===== src/rtl/insn_pkg.sv =====
// Shared RV32I encode/decode definitions: instruction format selector, major opcode
// constants and signed immediate bounds for each immediate-bearing format.
package insn_pkg;

  typedef enum logic [2:0] {
    FMT_R = 3'd0,
    FMT_I = 3'd1,
    FMT_S = 3'd2,
    FMT_B = 3'd3,
    FMT_U = 3'd4,
    FMT_J = 3'd5
  } fmt_e;

  localparam logic [6:0] OP_LUI    = 7'h37;
  localparam logic [6:0] OP_JAL    = 7'h6f;
  localparam logic [6:0] OP_BRANCH = 7'h63;
  localparam logic [6:0] OP_STORE  = 7'h23;
  localparam logic [6:0] OP_OP_IMM = 7'h13;
  localparam logic [6:0] OP_OP     = 7'h33;

  // Inclusive signed ranges of the byte offsets/values each format can represent.
  localparam int IMM_I_MIN = -2048;
  localparam int IMM_I_MAX = 2047;
  localparam int IMM_B_MIN = -4096;
  localparam int IMM_B_MAX = 4094;
  localparam int IMM_J_MIN = -1048576;
  localparam int IMM_J_MAX = 1048574;

  function automatic logic imm_in_range(input logic [31:0] imm, input int lo, input int hi);
    return ($signed(imm) >= lo) && ($signed(imm) <= hi);
  endfunction

endpackage


===== src/rtl/insn_fifo.sv =====
// Generic DEPTH x WIDTH synchronous FIFO with flush and occupancy count.
// Ports:
//   clk_i, rst_ni   clock, asynchronous active-low reset
//   flush_i         synchronous clear; beats push and pop
//   push_i/wdata_i  write request (ignored when full)
//   pop_i           read request (ignored when empty)
//   rdata_o         head entry, zero when empty
//   full_o/empty_o  status
//   level_o         occupancy 0..DEPTH
module insn_fifo #(
  parameter int unsigned DEPTH = 4,
  parameter int unsigned WIDTH = 33
) (
  input  logic                       clk_i,
  input  logic                       rst_ni,
  input  logic                       flush_i,
  input  logic                       push_i,
  input  logic [WIDTH-1:0]           wdata_i,
  input  logic                       pop_i,
  output logic [WIDTH-1:0]           rdata_o,
  output logic                       full_o,
  output logic                       empty_o,
  output logic [$clog2(DEPTH):0]     level_o
);

  localparam int unsigned PtrW = $clog2(DEPTH);
  localparam int unsigned LvlW = PtrW + 1;

  logic [WIDTH-1:0] mem_q [DEPTH];
  logic [PtrW-1:0]  wptr_q, wptr_d, rptr_q, rptr_d;
  logic [LvlW-1:0]  level_q, level_d;
  logic             do_push, do_pop;

  assign full_o  = (level_q == LvlW'(DEPTH));
  assign empty_o = (level_q == '0);
  assign do_push = push_i && !full_o;
  assign do_pop  = pop_i && !empty_o;

  always_comb begin
    wptr_d  = wptr_q;
    rptr_d  = rptr_q;
    level_d = level_q;
    if (flush_i) begin
      wptr_d  = '0;
      rptr_d  = '0;
      level_d = '0;
    end else begin
      // DEPTH is a power of two, so pointers wrap naturally.
      if (do_push) wptr_d = wptr_q + 1'b1;
      if (do_pop)  rptr_d = rptr_q + 1'b1;
      level_d = level_q + LvlW'(do_push) - LvlW'(do_pop);
    end
  end

  always_ff @(posedge clk_i or negedge rst_ni) begin
    if (!rst_ni) begin
      wptr_q  <= '0;
      rptr_q  <= '0;
      level_q <= '0;
      for (int unsigned i = 0; i < DEPTH; i++) mem_q[i] <= '0;
    end else begin
      wptr_q  <= wptr_d;
      rptr_q  <= rptr_d;
      level_q <= level_d;
      if (do_push && !flush_i) mem_q[wptr_q] <= wdata_i;
    end
  end

  assign rdata_o = empty_o ? '0 : mem_q[rptr_q];
  assign level_o = level_q;

endmodule


===== src/rtl/insn_encode.sv =====
// Streaming RV32I instruction encoder: packs per-field tuples into 32-bit words
// according to in_fmt and queues {err, word} in an output FIFO.
// Build option: define INSN_ENCODE_CHECK_EN to flag out-of-range or misaligned
// immediates; without it only illegal formats (6/7) raise out_err.
// Ports:
//   clk, rst_n               clock, asynchronous active-low reset
//   flush                    synchronous FIFO clear (drops same-cycle write)
//   in_valid/in_ready        input tuple handshake
//   in_fmt..in_imm           format selector and instruction fields
//   out_valid/out_ready      output word handshake
//   out_insn, out_err        FIFO head word and its error flag
//   level                    FIFO occupancy
module insn_encode
  import insn_pkg::*;
#(
  parameter int unsigned DEPTH = 4,
  parameter int unsigned LVL_W = $clog2(DEPTH) + 1
) (
  input  logic             clk,
  input  logic             rst_n,
  input  logic             flush,
  input  logic             in_valid,
  output logic             in_ready,
  input  logic [2:0]       in_fmt,
  input  logic [6:0]       in_opcode,
  input  logic [4:0]       in_rd,
  input  logic [2:0]       in_funct3,
  input  logic [4:0]       in_rs1,
  input  logic [4:0]       in_rs2,
  input  logic [6:0]       in_funct7,
  input  logic [31:0]      in_imm,
  output logic             out_valid,
  input  logic             out_ready,
  output logic [31:0]      out_insn,
  output logic             out_err,
  output logic [LVL_W-1:0] level
);

  fmt_e        fmt;
  logic [31:0] enc_insn;
  logic        fmt_err;
  logic        chk_err;
  logic        ready_q;
  logic        fifo_full;
  logic        fifo_empty;
  logic [32:0] fifo_rdata;

  assign fmt = fmt_e'(in_fmt);

  always_comb begin
    enc_insn = '0;
    fmt_err  = 1'b0;
    case (fmt)
      FMT_R: enc_insn = {in_funct7, in_rs2, in_rs1, in_funct3, in_rd, in_opcode};
      FMT_I: enc_insn = {in_imm[11:0], in_rs1, in_funct3, in_rd, in_opcode};
      FMT_S: enc_insn = {in_imm[11:5], in_rs2, in_rs1, in_funct3, in_imm[4:0], in_opcode};
      FMT_B: enc_insn = {in_imm[12], in_imm[10:5], in_rs2, in_rs1, in_funct3,
                         in_imm[4:1], in_imm[11], in_opcode};
      FMT_U: enc_insn = {in_imm[31:12], in_rd, in_opcode};
      FMT_J: enc_insn = {in_imm[20], in_imm[10:1], in_imm[11], in_imm[19:12],
                         in_rd, in_opcode};
      default: fmt_err = 1'b1;
    endcase
  end

`ifdef INSN_ENCODE_CHECK_EN
  always_comb begin
    chk_err = 1'b0;
    case (fmt)
      FMT_I, FMT_S: chk_err = !imm_in_range(in_imm, IMM_I_MIN, IMM_I_MAX);
      FMT_B:        chk_err = !imm_in_range(in_imm, IMM_B_MIN, IMM_B_MAX) || in_imm[0];
      FMT_J:        chk_err = !imm_in_range(in_imm, IMM_J_MIN, IMM_J_MAX) || in_imm[0];
      FMT_U:        chk_err = (in_imm[11:0] != 12'd0);
      default:      chk_err = 1'b0;
    endcase
  end
`else
  assign chk_err = 1'b0;
`endif

  // Holds in_ready low while in reset and until the first edge after release.
  always_ff @(posedge clk or negedge rst_n) begin
    if (!rst_n) begin
      ready_q <= 1'b0;
    end else begin
      ready_q <= 1'b1;
    end
  end

  // Full blocks input even if the head is being popped this cycle.
  assign in_ready = ready_q && !fifo_full;

  insn_fifo #(
    .DEPTH (DEPTH),
    .WIDTH (33)
  ) u_fifo (
    .clk_i   (clk),
    .rst_ni  (rst_n),
    .flush_i (flush),
    .push_i  (in_valid && in_ready),
    .wdata_i ({fmt_err || chk_err, enc_insn}),
    .pop_i   (out_valid && out_ready),
    .rdata_o (fifo_rdata),
    .full_o  (fifo_full),
    .empty_o (fifo_empty),
    .level_o (level)
  );

  assign out_valid = !fifo_empty;
  assign out_insn  = fifo_rdata[31:0];
  assign out_err   = fifo_rdata[32];

endmodule


===== config.mk =====
export PLATFORM = asap7
export DESIGN_NAME = insn_encode
export DESIGN_NICKNAME = d
export VERILOG_FILES = /design/src/rtl/insn_pkg.sv /design/src/rtl/insn_fifo.sv /design/src/rtl/insn_encode.sv
export SDC_FILE = /design/constraint.sdc
export NUM_CORES = 1
export LEC_CHECK = 0
export BUFFER_PORTS_ARGS = -buffer_cell BUFx2_ASAP7_75t_R
export CORE_MARGIN = 2.5
export CORE_UTILIZATION = 35
export CORNER = TC
export CTS_BUF_LIST = BUFx4_ASAP7_75t_R
export DETAILED_ROUTE_END_ITERATION = 6
export PLACE_DENSITY_LB_ADDON = 0.1
export SYNTH_ARGS = -nofsm -noshare
export SYNTH_HDL_FRONTEND = slang
export SYNTH_HIERARCHICAL = 1
export SYNTH_MINIMUM_KEEP_SIZE = 0
export SYNTH_SLANG_ARGS = --single-unit

===== constraint.sdc =====
# times in ps, capacitances in fF
create_clock -name clk -period 329 [get_ports clk]
set_clock_uncertainty 5 [all_clocks]
set_input_delay 0 -clock clk [delete_from_list [all_inputs] [get_ports clk]]
set_output_delay 0 -clock clk [all_outputs]
set_load 0.5 [all_outputs]

==> results of run 1 <==
-- Yosys cell counts --
master       count  area share, %
OA21x2          71            6.2
INVx2            2           0.10
BUFx2           40            2.5
BUFx3           19            1.4
OA211x2         70            7.0
AO22x1          30            3.4
AO21x2          32            2.8
AND2x2          18            1.3
AOI21x1         33            3.3
AO221x1          1           0.12
INVx4            1          0.075
NOR3x1           2           0.27
NAND3x1          1           0.14
AND3x1          36            2.7
XNOR2x2          4           0.55
AO22x2          10            1.2
AOI211x1         1           0.15
INVx1           77            2.9
NAND2x2          2           0.25
FAx1             1           0.17
AND2x4           2           0.25
TIEHIx1          2          0.075
NOR2x1          37            2.8
AO21x1          71            5.3
OAI21x1          1           0.10
INVx3            1          0.062
DFFASRHQNx1    140             45
NAND2x1         69            5.2
OR3x1           37            2.8
AO32x1           1           0.10
XOR2x2           2           0.27
BUFx6f          10            1.2
-- layer usage --
layer  routed length [um]  vias to the layer above  track usage (%)
M7                      0                        -                0
M6                      0                        0                0
M1                      -                     3482                -
M2                   1360                     5336             17.1
M4                    316                       96             2.71
M5                    128                        0             2.15
M3                   1650                      521             15.3
-- worst max-delay path by stage --
stage                                            from                            to  depth (start not counted)
after floorplan           u_fifo/level_o[1]$_DFF_PN0_   u_fifo/level_o[2]$_DFF_PN0_                         11
after global placement    u_fifo/level_o[1]$_DFF_PN0_   u_fifo/level_o[2]$_DFF_PN0_                         10
after detailed placement  u_fifo/level_o[1]$_DFF_PN0_   u_fifo/level_o[2]$_DFF_PN0_                         10
after CTS                 u_fifo/level_o[0]$_DFF_PN0_   u_fifo/level_o[2]$_DFF_PN0_                         10
after global routing      u_fifo/level_o[0]$_DFF_PN0_  u_fifo/mem_q[83]$_DFFE_PN0P_                          9
final                     u_fifo/level_o[0]$_DFF_PN0_   u_fifo/level_o[2]$_DFF_PN0_                         10
-- power by group through the flow --
stage | Combinational, mW | Sequential (mW) | Clock (mW)
finish | 0.923 | 0.792 | 0.324
global route | 0.979 | 0.801 | 0.344
CTS | 0.925 | 0.792 | 0.329
detailed placement | 0.879 | 0.806 | 0
global placement | 0.877 | 0.806 | 0
floorplan | 0.691 | 0.797 | 0
-- registers in the layout, indices dropped and copies added, names as in the netlist --
register and cells:
ready_q 1, u_fifo/level_o 3, u_fifo/mem_q 132, u_fifo/rptr_q 2, u_fifo/wptr_q 2
-- cells by family after synthesis --
family	share of synthesized area, %
XOR/XNOR	0.823
other	0.0748
flip-flops	45.4
adder cells (fa/ha/maj)	0.174
AO/OA/AOI/OAI	29.6
buffers and inverters	8.28
AND/OR/NAND/NOR	15.6
-- through the flow --
| stage | setup TNS (ps) | power, mW | hold slack (ps) |
|---|---|---|---|
| 2_1_floorplan | -22.9 | 1.49 | -26.2 |
| 6_report | -12.1 | 2.04 | 4.60 |
| 4_1_cts | -1.88 | 2.05 | 0.116 |
| 3_5_place_dp | -0.729 | 1.69 | 24.5 |
| 5_1_grt | -182 | 2.12 | 0.135 |
| 3_3_place_gp | 0 | 1.68 | 24.3 |
-- final cells by class --
type                    count  share of cell area, %
clock buffers              18                   1.24
clock inverters            14                  0.933
inverters                  81                   2.46
multi-input cells         532                   36.6
flip-flops and latches    140                   35.7
well taps                 132                   2.59
tie cells                 141                   4.15
repair buffers            302                   16.3
-- critical path, stage by stage (launching register included) --
cell and delay, ps:
DFFASRHQNx1 79, NAND3x1 29, INVx1 15, INVx1 15
AND2x4 23, XOR2x2 27, NAND2x2 12, FAx1 25
XNOR2x2 41, XNOR2x2 28, AND2x2 19
-- what timing repair did --
| item | 4_1_cts | 5_1_grt |
|---|---|---|
| setup buffers | 0 | 2 |
| pin swaps | 2 | 16 |
| endpoints found under the hold margin | 185 | 3 |
| setup endpoints to repair | 31 | 60 |
| hold buffers | 154 | 3 |
| cloned | 0 | 1 |
==> impl_metrics.csv, run 1 <==
group,metric,value,unit
job,drv_cap,0,
sta,setup_ws,-3.21,ps
synth,netlist_instances,824,
sta,setup_viol,12,
final_layout,final_cell_mix,"264 x BUFx2, 141 x TIEHIx1, 140 x DFFASRHQNx1",
floorplanning,die_area,542,um^2
worst_hold_path,min_from,"in_imm[11]",
pwr,peakVddDrop,0.00346,V
worst_setup_path,path_max_fanout,4,
pwr,pwr-share-seq,38.8,%
pwr,p_per_area,13700,mW/mm^2
pwr,p_switching,0.728,mW
final_layout,final_nets,1288,
final_layout,area_growth,26.9,%
routing,drt_first_pass_iters,4,
floorplanning,core.rowCount,66,
worst_setup_path,worstRegToRegCells,10,
pwr,p_leak,113,nW
routing,drc,0,
placement,dp_hpwl,2.13,mm
worst_setup_path,r2r-end,"u_fifo/level_o[2]$_DFF_PN0_",
final_layout,layout_commonest_cell,"BUFx2",
floorplanning,die_y,23.3,um
synth,yosysSeqAreaShare,45.4,%
clocking,clk_pin_slew,26,ps
worst_hold_path,hp-class,"input port to register",
synth,avgSynthCellArea,0.142,um^2
floorplanning,die_w,23.3,um
placement,dp_cells,1168,
final_layout,layout-drive-gt1-share,44.9,%
routing,antenna_left,0,
worst_setup_path,reg2reg_from,"u_fifo/level_o[0]$_DFF_PN0_",
sta,hold_viol_final,0,
routing,vias,9435,
clocking,cts_root_buffer,"BUFx4",
pwr,p_sw_share,35.7,%
final_layout,seq_area,53.1,um^2
final_layout,fill_cells,1732,
global_routing,overflow,0,
clocking,htree_num_levels,4,
final_layout,fin_util,45.8,%
worst_setup_path,critical_path_class,"register to register",
placement,portBuffers,109,
global_routing,grtUsageTotal,7.64,%
routing,totalWireLength,3.45,mm
floorplanning,core,324,um^2
global_routing,first_global_vias,8645,
sta,rsz0062_at_grt,"true",
routing,via_per_inst,6.94,
worst_setup_path,setup.worst_path.end_class,"register",
placement,gp_congestion,0.522,
pwr,intPower,1.31,mW
placement,place_ws,-0.729,ps
routing,dr.first_iter.drc_count,244,
outcome,violations,"negative setup slack",
worst_setup_path,cp-start-kind,"register",
final_layout,multiInputGateArea,54.3,um^2
final_layout,finish.instance_area,148,um^2
floorplanning,start_util,36.1,%
final_layout,instances_no_fill,1360,
sta,slew_violations,0,
pwr,p_comb_share,45.3,%
sta,tightest_slew,134,ps
worst_setup_path,crit_arrival,391,ps
synth,ys_warn_count,33,
global_routing,grt_max_degree,68,
synth,synth_seq_cells,140,
outcome,status,"finished, violations left",
sta,worst_slew_margin_rel,58.2,%
final_layout,antenna_cells_inserted,0,
worst_setup_path,required,387,ps
clocking,clock-sinks,140,
global_routing,grt_pass1_wl,5.09,mm
clocking,cts_tree,"done",
clocking,insertion_delay,76,ps
synth,netlist_area,117,um^2
sta,fin_crit,332,ps
clocking,cts_buffers,17,
floorplanning,pin_count,110,
worst_hold_path,hold_depth,5,
synth,synthDistinctLibCells,32,
clocking,clock_path_buffers,2,
worst_setup_path,ff2ff_setup_slack,-3,ps
placement,place_area,133,um^2
worst_hold_path,whs_endpoint,"u_fifo/mem_q[97]$_DFFE_PN0P_",
pwr,clockPowerShare,15.9,%
sta,post-route-period-util,101,%
sta,timing.fmax,3010,MHz
routing,wl_per_cell,2.54,um
Power figures use the tool's default switching activity.
==> inputs of run 2 (changes only) <==
--- a/config.mk
+++ b/config.mk
@@ -11,7 +11,9 @@
 export CORNER = TC
 export CTS_BUF_LIST = BUFx4_ASAP7_75t_R
 export DETAILED_ROUTE_END_ITERATION = 6
+export MAX_ROUTING_LAYER = M5
 export PLACE_DENSITY_LB_ADDON = 0.1
+export REMOVE_ABC_BUFFERS = 1
 export SYNTH_ARGS = -nofsm -noshare
 export SYNTH_HDL_FRONTEND = slang
 export SYNTH_HIERARCHICAL = 1
==> run 2 against run 1 <==
  * The flow still finishes with violations (negative setup slack)
  * Via count is essentially flat
  * Maximum frequency is 0.93% higher
  * Non-clock buffer count increased by 14
  * Power rose by 2.0%
  * Die area did not move
  * First-iteration DRC count decreased by 29%
  * Worst hold slack improved by 0.67 ps
  * Largest cell class unchanged
==> impl_metrics.csv, run 2 (synthesis results as in run 1) <==
group,metric,value,unit
sta,holdWs,5.27,ps
floorplanning,core.rowCount,66,
floorplanning,start_util,36.1,%
final_layout,seq_area,53.1,um^2
clocking,insertion_delay,78,ps
placement,dp_cells,1170,
global_routing,grtUsageTotal,9.72,%
sta,setup_viol,1,
clocking,clock-sinks,140,
worst_setup_path,crit_path_top_delay_cell,"DFFASRHQNx1",
sta,tns,-0.147,ps
routing,antenna_left,0,
worst_setup_path,critical_path_class,"register to register",
final_layout,antenna_cells_inserted,0,
global_routing,grt_pass1_wl,5.01,mm
worst_setup_path,required,388,ps
clocking,cts_tree,"done",
routing,drc,0,
global_routing,overflow,0,
sta,timing.fmax,3040,MHz
worst_hold_path,hp-class,"input port to register",
final_layout,layout-drive-gt1-share,45.7,%
sta,setup_ws,-0.147,ps
final_layout,fill_cells,1789,
floorplanning,die_y,23.3,um
outcome,status,"finished, violations left",
routing,dr.first_iter.drc_count,174,
clocking,clk_pin_slew,26,ps
routing,wl_per_cell,2.48,um
sta,slew_violations,0,
placement,portBuffers,109,
final_layout,final_cell_mix,"270 x BUFx2, 141 x TIEHIx1, 140 x DFFASRHQNx1",
worst_setup_path,crit_arrival,388,ps
worst_setup_path,crit_chain,"NAND3x1 -> INVx1 -> INVx2 -> AND2x4 -> XOR2x2 -> NAND2x2 -> FAx1 -> XNOR2x2 -> XNOR2x2 -> AND2x2",
clocking,cts_root_buffer,"BUFx4",
clocking,htree_num_levels,4,
floorplanning,core,324,um^2
final_layout,max_flop_register,"u_fifo/mem_q",
clocking,cts_buffers,17,
sta,post-route-period-util,100,%
final_layout,instances_no_fill,1376,
placement,place_ws,-10.7,ps
floorplanning,pin_count,110,
floorplanning,die_w,23.3,um
placement,place_area,133,um^2
final_layout,multiInputGateArea,54.6,um^2
final_layout,fin_util,46.3,%
outcome,violations,"negative setup slack",
routing,vias,9441,
final_layout,area_growth,28.3,%
routing,via_per_inst,6.86,
pwr,p_per_area,13900,mW/mm^2
final_layout,finish.instance_area,150,um^2
pwr,p_total,2.08,mW
worst_setup_path,cp_common_cell,"XNOR2x2",
worst_setup_path,setup.worst_path.end_class,"register",
sta,rsz0062_at_grt,"true",
sta,fin_crit,329,ps
placement,gp_congestion,0.592,
pwr,peakVddDrop,0.00364,V
final_layout,largest_register_ffs,132,
global_routing,grt_max_degree,68,
global_routing,first_global_vias,8560,
sta,tightest_slew,243,ps
job,drv_cap,0,
worst_setup_path,cp-start-kind,"register",
worst_setup_path,cpPeakStageDelay,79,ps
placement,dp_hpwl,2.06,mm
clocking,clock_path_buffers,2,
final_layout,final_nets,1304,
routing,totalWireLength,3.42,mm
floorplanning,die_area,542,um^2
pwr,p_leak,116,nW
sta,worst_slew_margin_rel,24.1,%
final_layout,layout_commonest_cell,"BUFx2",
worst_setup_path,path_max_fanout,3,
sta,hold_viol_final,0,
routing,drt_first_pass_iters,4,
-- run 2: cell count changes in the layout (fill, tap and decap cells not counted), sizes merged --
cell,delta
BUF,+15
AND2,+2
CKINVDC,-1
-- run 2: cell type report --
type / count / area share (%)
timing repair buffer: 316 / 17.0
clock buffer: 19 / 1.29
tap: 132 / 2.56
multi-input combinational: 534 / 36.4
sequential: 140 / 35.4
inverter: 81 / 2.46
tie: 141 / 4.11
clock inverter: 13 / 0.777
-- run 2: repair_timing --
action / in CTS / in global routing
gates resized for setup: 8 / 13
pin swaps: 6 / 4
endpoints found under the setup margin: 68 / 133
gates cloned: 0 / 4
hold endpoints to repair: 186 / 0
hold buffers: 161 / 0
setup buffers: 2 / 7
-- run 2: final timing paths --
path | slack, ps | cells after the start | start | end
worst max-delay path | -0.1 | 10 | u_fifo/level_o[0]$_DFF_PN0_ | u_fifo/level_o[2]$_DFF_PN0_
min in group asynchronous | 15 | 6 | rst_n | u_fifo/mem_q[87]$_DFFE_PN0P_
max in group asynchronous | 233 | 5 | rst_n | u_fifo/mem_q[38]$_DFFE_PN0P_
worst min-delay path | 5 | 5 | in_imm[11] | u_fifo/mem_q[64]$_DFFE_PN0P_
worst max register to register | -0.1 | 10 | u_fifo/level_o[0]$_DFF_PN0_ | u_fifo/level_o[2]$_DFF_PN0_
worst min register to register | 65 | 2 | u_fifo/mem_q[95]$_DFFE_PN0P_ | u_fifo/mem_q[95]$_DFFE_PN0P_
-- run 2: worst max-delay path, delay by kind of cell, from the launching register on --
family                     cells  cell delay (ps)
xor gates and xnor gates       3               96
and+or+nand+nor                4               81
DFF                            1               79
buffers and inverters          2               30
adders and majority gates      1               24
-- run 2: per-layer routing --
layer / wire [um] / share of wire, % / up-vias / GRT usage [%]
M5: 76 / 2.2 / 0 / 1.55
M1: - / - / 3516 / -
M7: 0 / 0 / - / -
M4: 337 / 9.9 / 72 / 2.68
M2: 1430 / 42 / 5354 / 17.5
M3: 1580 / 46 / 499 / 14.6
M6: 0 / 0 / 0 / -
-- run 2: power by group --
part	internal, mW	switching, mW
clock network	0.123	0.209
registers	0.691	0.0991
logic	0.528	0.430
==> inputs of run 3 (changes only) <==
--- a/config.mk
+++ b/config.mk
@@ -11,6 +11,7 @@
 export CORNER = TC
 export CTS_BUF_LIST = BUFx4_ASAP7_75t_R
 export DETAILED_ROUTE_END_ITERATION = 6
+export GPL_TIMING_DRIVEN = 0
 export MAX_ROUTING_LAYER = M5
 export PLACE_DENSITY_LB_ADDON = 0.1
 export REMOVE_ABC_BUFFERS = 1
==> run 3 against run 2 <==
  * The run still ends with negative setup slack unresolved
  * Utilization grew 3.0 points
  * Die area is the same
  * Sequential share of layout area shrank 2.1 points
  * Largest power group unchanged
  * Largest cell class unchanged
  * Count of clock-buffer cells in the layout is the same
  * Sequential cell count is the same
  * Critical path type unchanged
  * Clock power is essentially flat
==> impl_metrics.csv, run 3 (synthesis results as in run 1) <==
group,metric,value,unit
outcome,status,"finished, violations left",
final_layout,area_growth,36.5,%
sta,timing.fmax,2920,MHz
worst_hold_path,whs_endpoint,"u_fifo/mem_q[67]$_DFFE_PN0P_",
final_layout,final_nets,1345,
final_layout,max_flop_register,"u_fifo/mem_q",
routing,antenna_left,0,
worst_setup_path,worstRegToRegCells,11,
sta,slew_violations,0,
sta,rsz0062_at_grt,"true",
worst_hold_path,hp-class,"input port to register",
floorplanning,die_area,542,um^2
sta,worst_slew_margin_rel,43.1,%
floorplanning,start_util,36.1,%
final_layout,largest_register_ffs,132,
clocking,cts_tree,"done",
sta,setup_viol,46,
worst_setup_path,path_max_fanout,8,
clocking,clock_path_buffers,2,
global_routing,grtUsageTotal,10.6,%
clocking,insertion_delay,78,ps
job,drv_cap,0,
routing,vias,9813,
routing,via_per_inst,6.93,
worst_hold_path,min_from,"in_opcode[1]",
sta,setup_ws,-13.3,ps
floorplanning,die_w,23.3,um
pwr,p_per_area,13900,mW/mm^2
placement,portBuffers,109,
sta,fin_crit,342,ps
clocking,htree_num_levels,4,
routing,wl_per_cell,2.63,um
routing,totalWireLength,3.72,mm
floorplanning,die_y,23.3,um
final_layout,final_cell_mix,"242 x BUFx2, 141 x TIEHIx1, 140 x DFFASRHQNx1",
floorplanning,core,324,um^2
final_layout,instances_no_fill,1417,
global_routing,grt_max_degree,44,
sta,hold_viol_final,0,
global_routing,first_global_vias,8802,
final_layout,layout-drive-gt1-share,49.2,%
worst_setup_path,ff2ff_setup_slack,-13,ps
final_layout,antenna_cells_inserted,0,
worst_setup_path,cp-start-kind,"register",
worst_setup_path,reg2reg_from,"u_fifo/level_o[0]$_DFF_PN0_",
placement,gp_congestion,0.568,
clocking,cts_root_buffer,"BUFx4",
worst_setup_path,crit_arrival,397,ps
worst_setup_path,r2r-end,"u_fifo/mem_q[70]$_DFFE_PN0P_",
routing,drc,0,
final_layout,fill_cells,1708,
pwr,peakVddDrop,0.00353,V
routing,drt_first_pass_iters,4,
global_routing,grt_pass1_wl,5.38,mm
placement,dp_cells,1155,
clocking,clock-sinks,140,
floorplanning,pin_count,110,
global_routing,overflow,0,
clocking,clk_pin_slew,25,ps
worst_setup_path,setup.worst_path.end_class,"register",
pwr,p_leak,136,nW
pwr,p_total,2.22,mW
worst_setup_path,critical_path_class,"register to register",
placement,dp_hpwl,2.06,mm
outcome,violations,"negative setup slack",
sta,post-route-period-util,104,%
sta,tightest_slew,182,ps
final_layout,layout_commonest_cell,"BUFx2",
worst_setup_path,required,384,ps
sta,tns,-247,ps
clocking,cts_buffers,17,
floorplanning,core.rowCount,66,
worst_hold_path,hold_depth,6,
routing,dr.first_iter.drc_count,229,
run 3: cell types whose count changed in the layout (fill, tap and decap cells not counted), moves of 8 or more:
cell / previous run / this run
BUFx12f: 1 / 9
NAND2x2: 3 / 23
BUFx3: 26 / 54
BUFx6f: 10 / 32
NAND2x1: 68 / 49
BUFx2: 270 / 242
run 3: repair_timing:
item	in CTS	in global routing
endpoints found under the setup margin	163	137
gates resized for setup	95	24
pin swaps	22	36
hold buffers	165	1
setup buffers	36	14
endpoints found under the hold margin	231	1
cloned	11	5
run 3: how the worst max path moves through the flow:
| stage | startpoint | endpoint | depth (start not counted) |
|---|---|---|---|
| after floorplan | u_fifo/rptr_q[0]$_DFFE_PN0P_ | u_fifo/rptr_q[1]$_DFFE_PN0P_ | 4 |
| after global placement | u_fifo/rptr_q[0]$_DFFE_PN0P_ | out_insn[17] | 4 |
| after detailed placement | u_fifo/rptr_q[1]$_DFFE_PN0P_ | out_insn[21] | 4 |
| after CTS | u_fifo/level_o[1]$_DFF_PN0_ | u_fifo/level_o[2]$_DFF_PN0_ | 10 |
| after global routing | u_fifo/level_o[0]$_DFF_PN0_ | u_fifo/mem_q[70]$_DFFE_PN0P_ | 11 |
| final | u_fifo/level_o[0]$_DFF_PN0_ | u_fifo/mem_q[70]$_DFFE_PN0P_ | 11 |
run 3: through the flow:
stage	cell area (um^2)	setup slack, ps	util, %	hold WS, ps
finish	160	-13.3	49.3	5.34
detailed placement	133	-179	41.1	12.2
CTS	157	-10.5	48.5	0.0630
floorplan	117	-288	-	-26.2
global placement	129	-471	39.7	21.3
global route	160	-24.6	49.3	0.910
run 3: worst max-delay path, cell delays in order (launching register included):
cell         delay (ps)
DFFASRHQNx1          59
BUFx3                27
NAND2x2              12
NOR2x1               12
NOR2x1               15
AND2x4               26
BUFx6f               19
OA211x2              45
BUFx6f               27
NAND2x2              20
BUFx6f               31
AO21x2               21
run 3: per-layer routing:
metal	GRT usage [%]	vias to the layer above	wire length (um)
M1	-	3605	-
M2	18.9	5622	1490
M3	15.9	520	1760
M4	3.18	66	388
M5	1.56	0	82
M6	-	0	0
M7	-	-	0
run 3: area by class of cell:
class	count	area (um^2)	area share [%]
multi-input cells	537	56.3	35.2
flip-flops and latches	140	53.1	33.2
repair buffers	350	32.5	20.3
tie cells	141	6.17	3.86
inverters	81	4.08	2.56
well taps	132	3.85	2.41
clock buffers	19	1.94	1.21
clock inverters	13	1.36	0.849
repair inverters	4	0.496	0.310
run 3: where the power goes:
part | internal (mW) | leakage (nW) | total [mW] | switching, mW
registers | 0.691 | 23.6 | 0.790 | 0.0998
logic | 0.619 | 109 | 1.10 | 0.480
clock network | 0.123 | 3.61 | 0.332 | 0.209
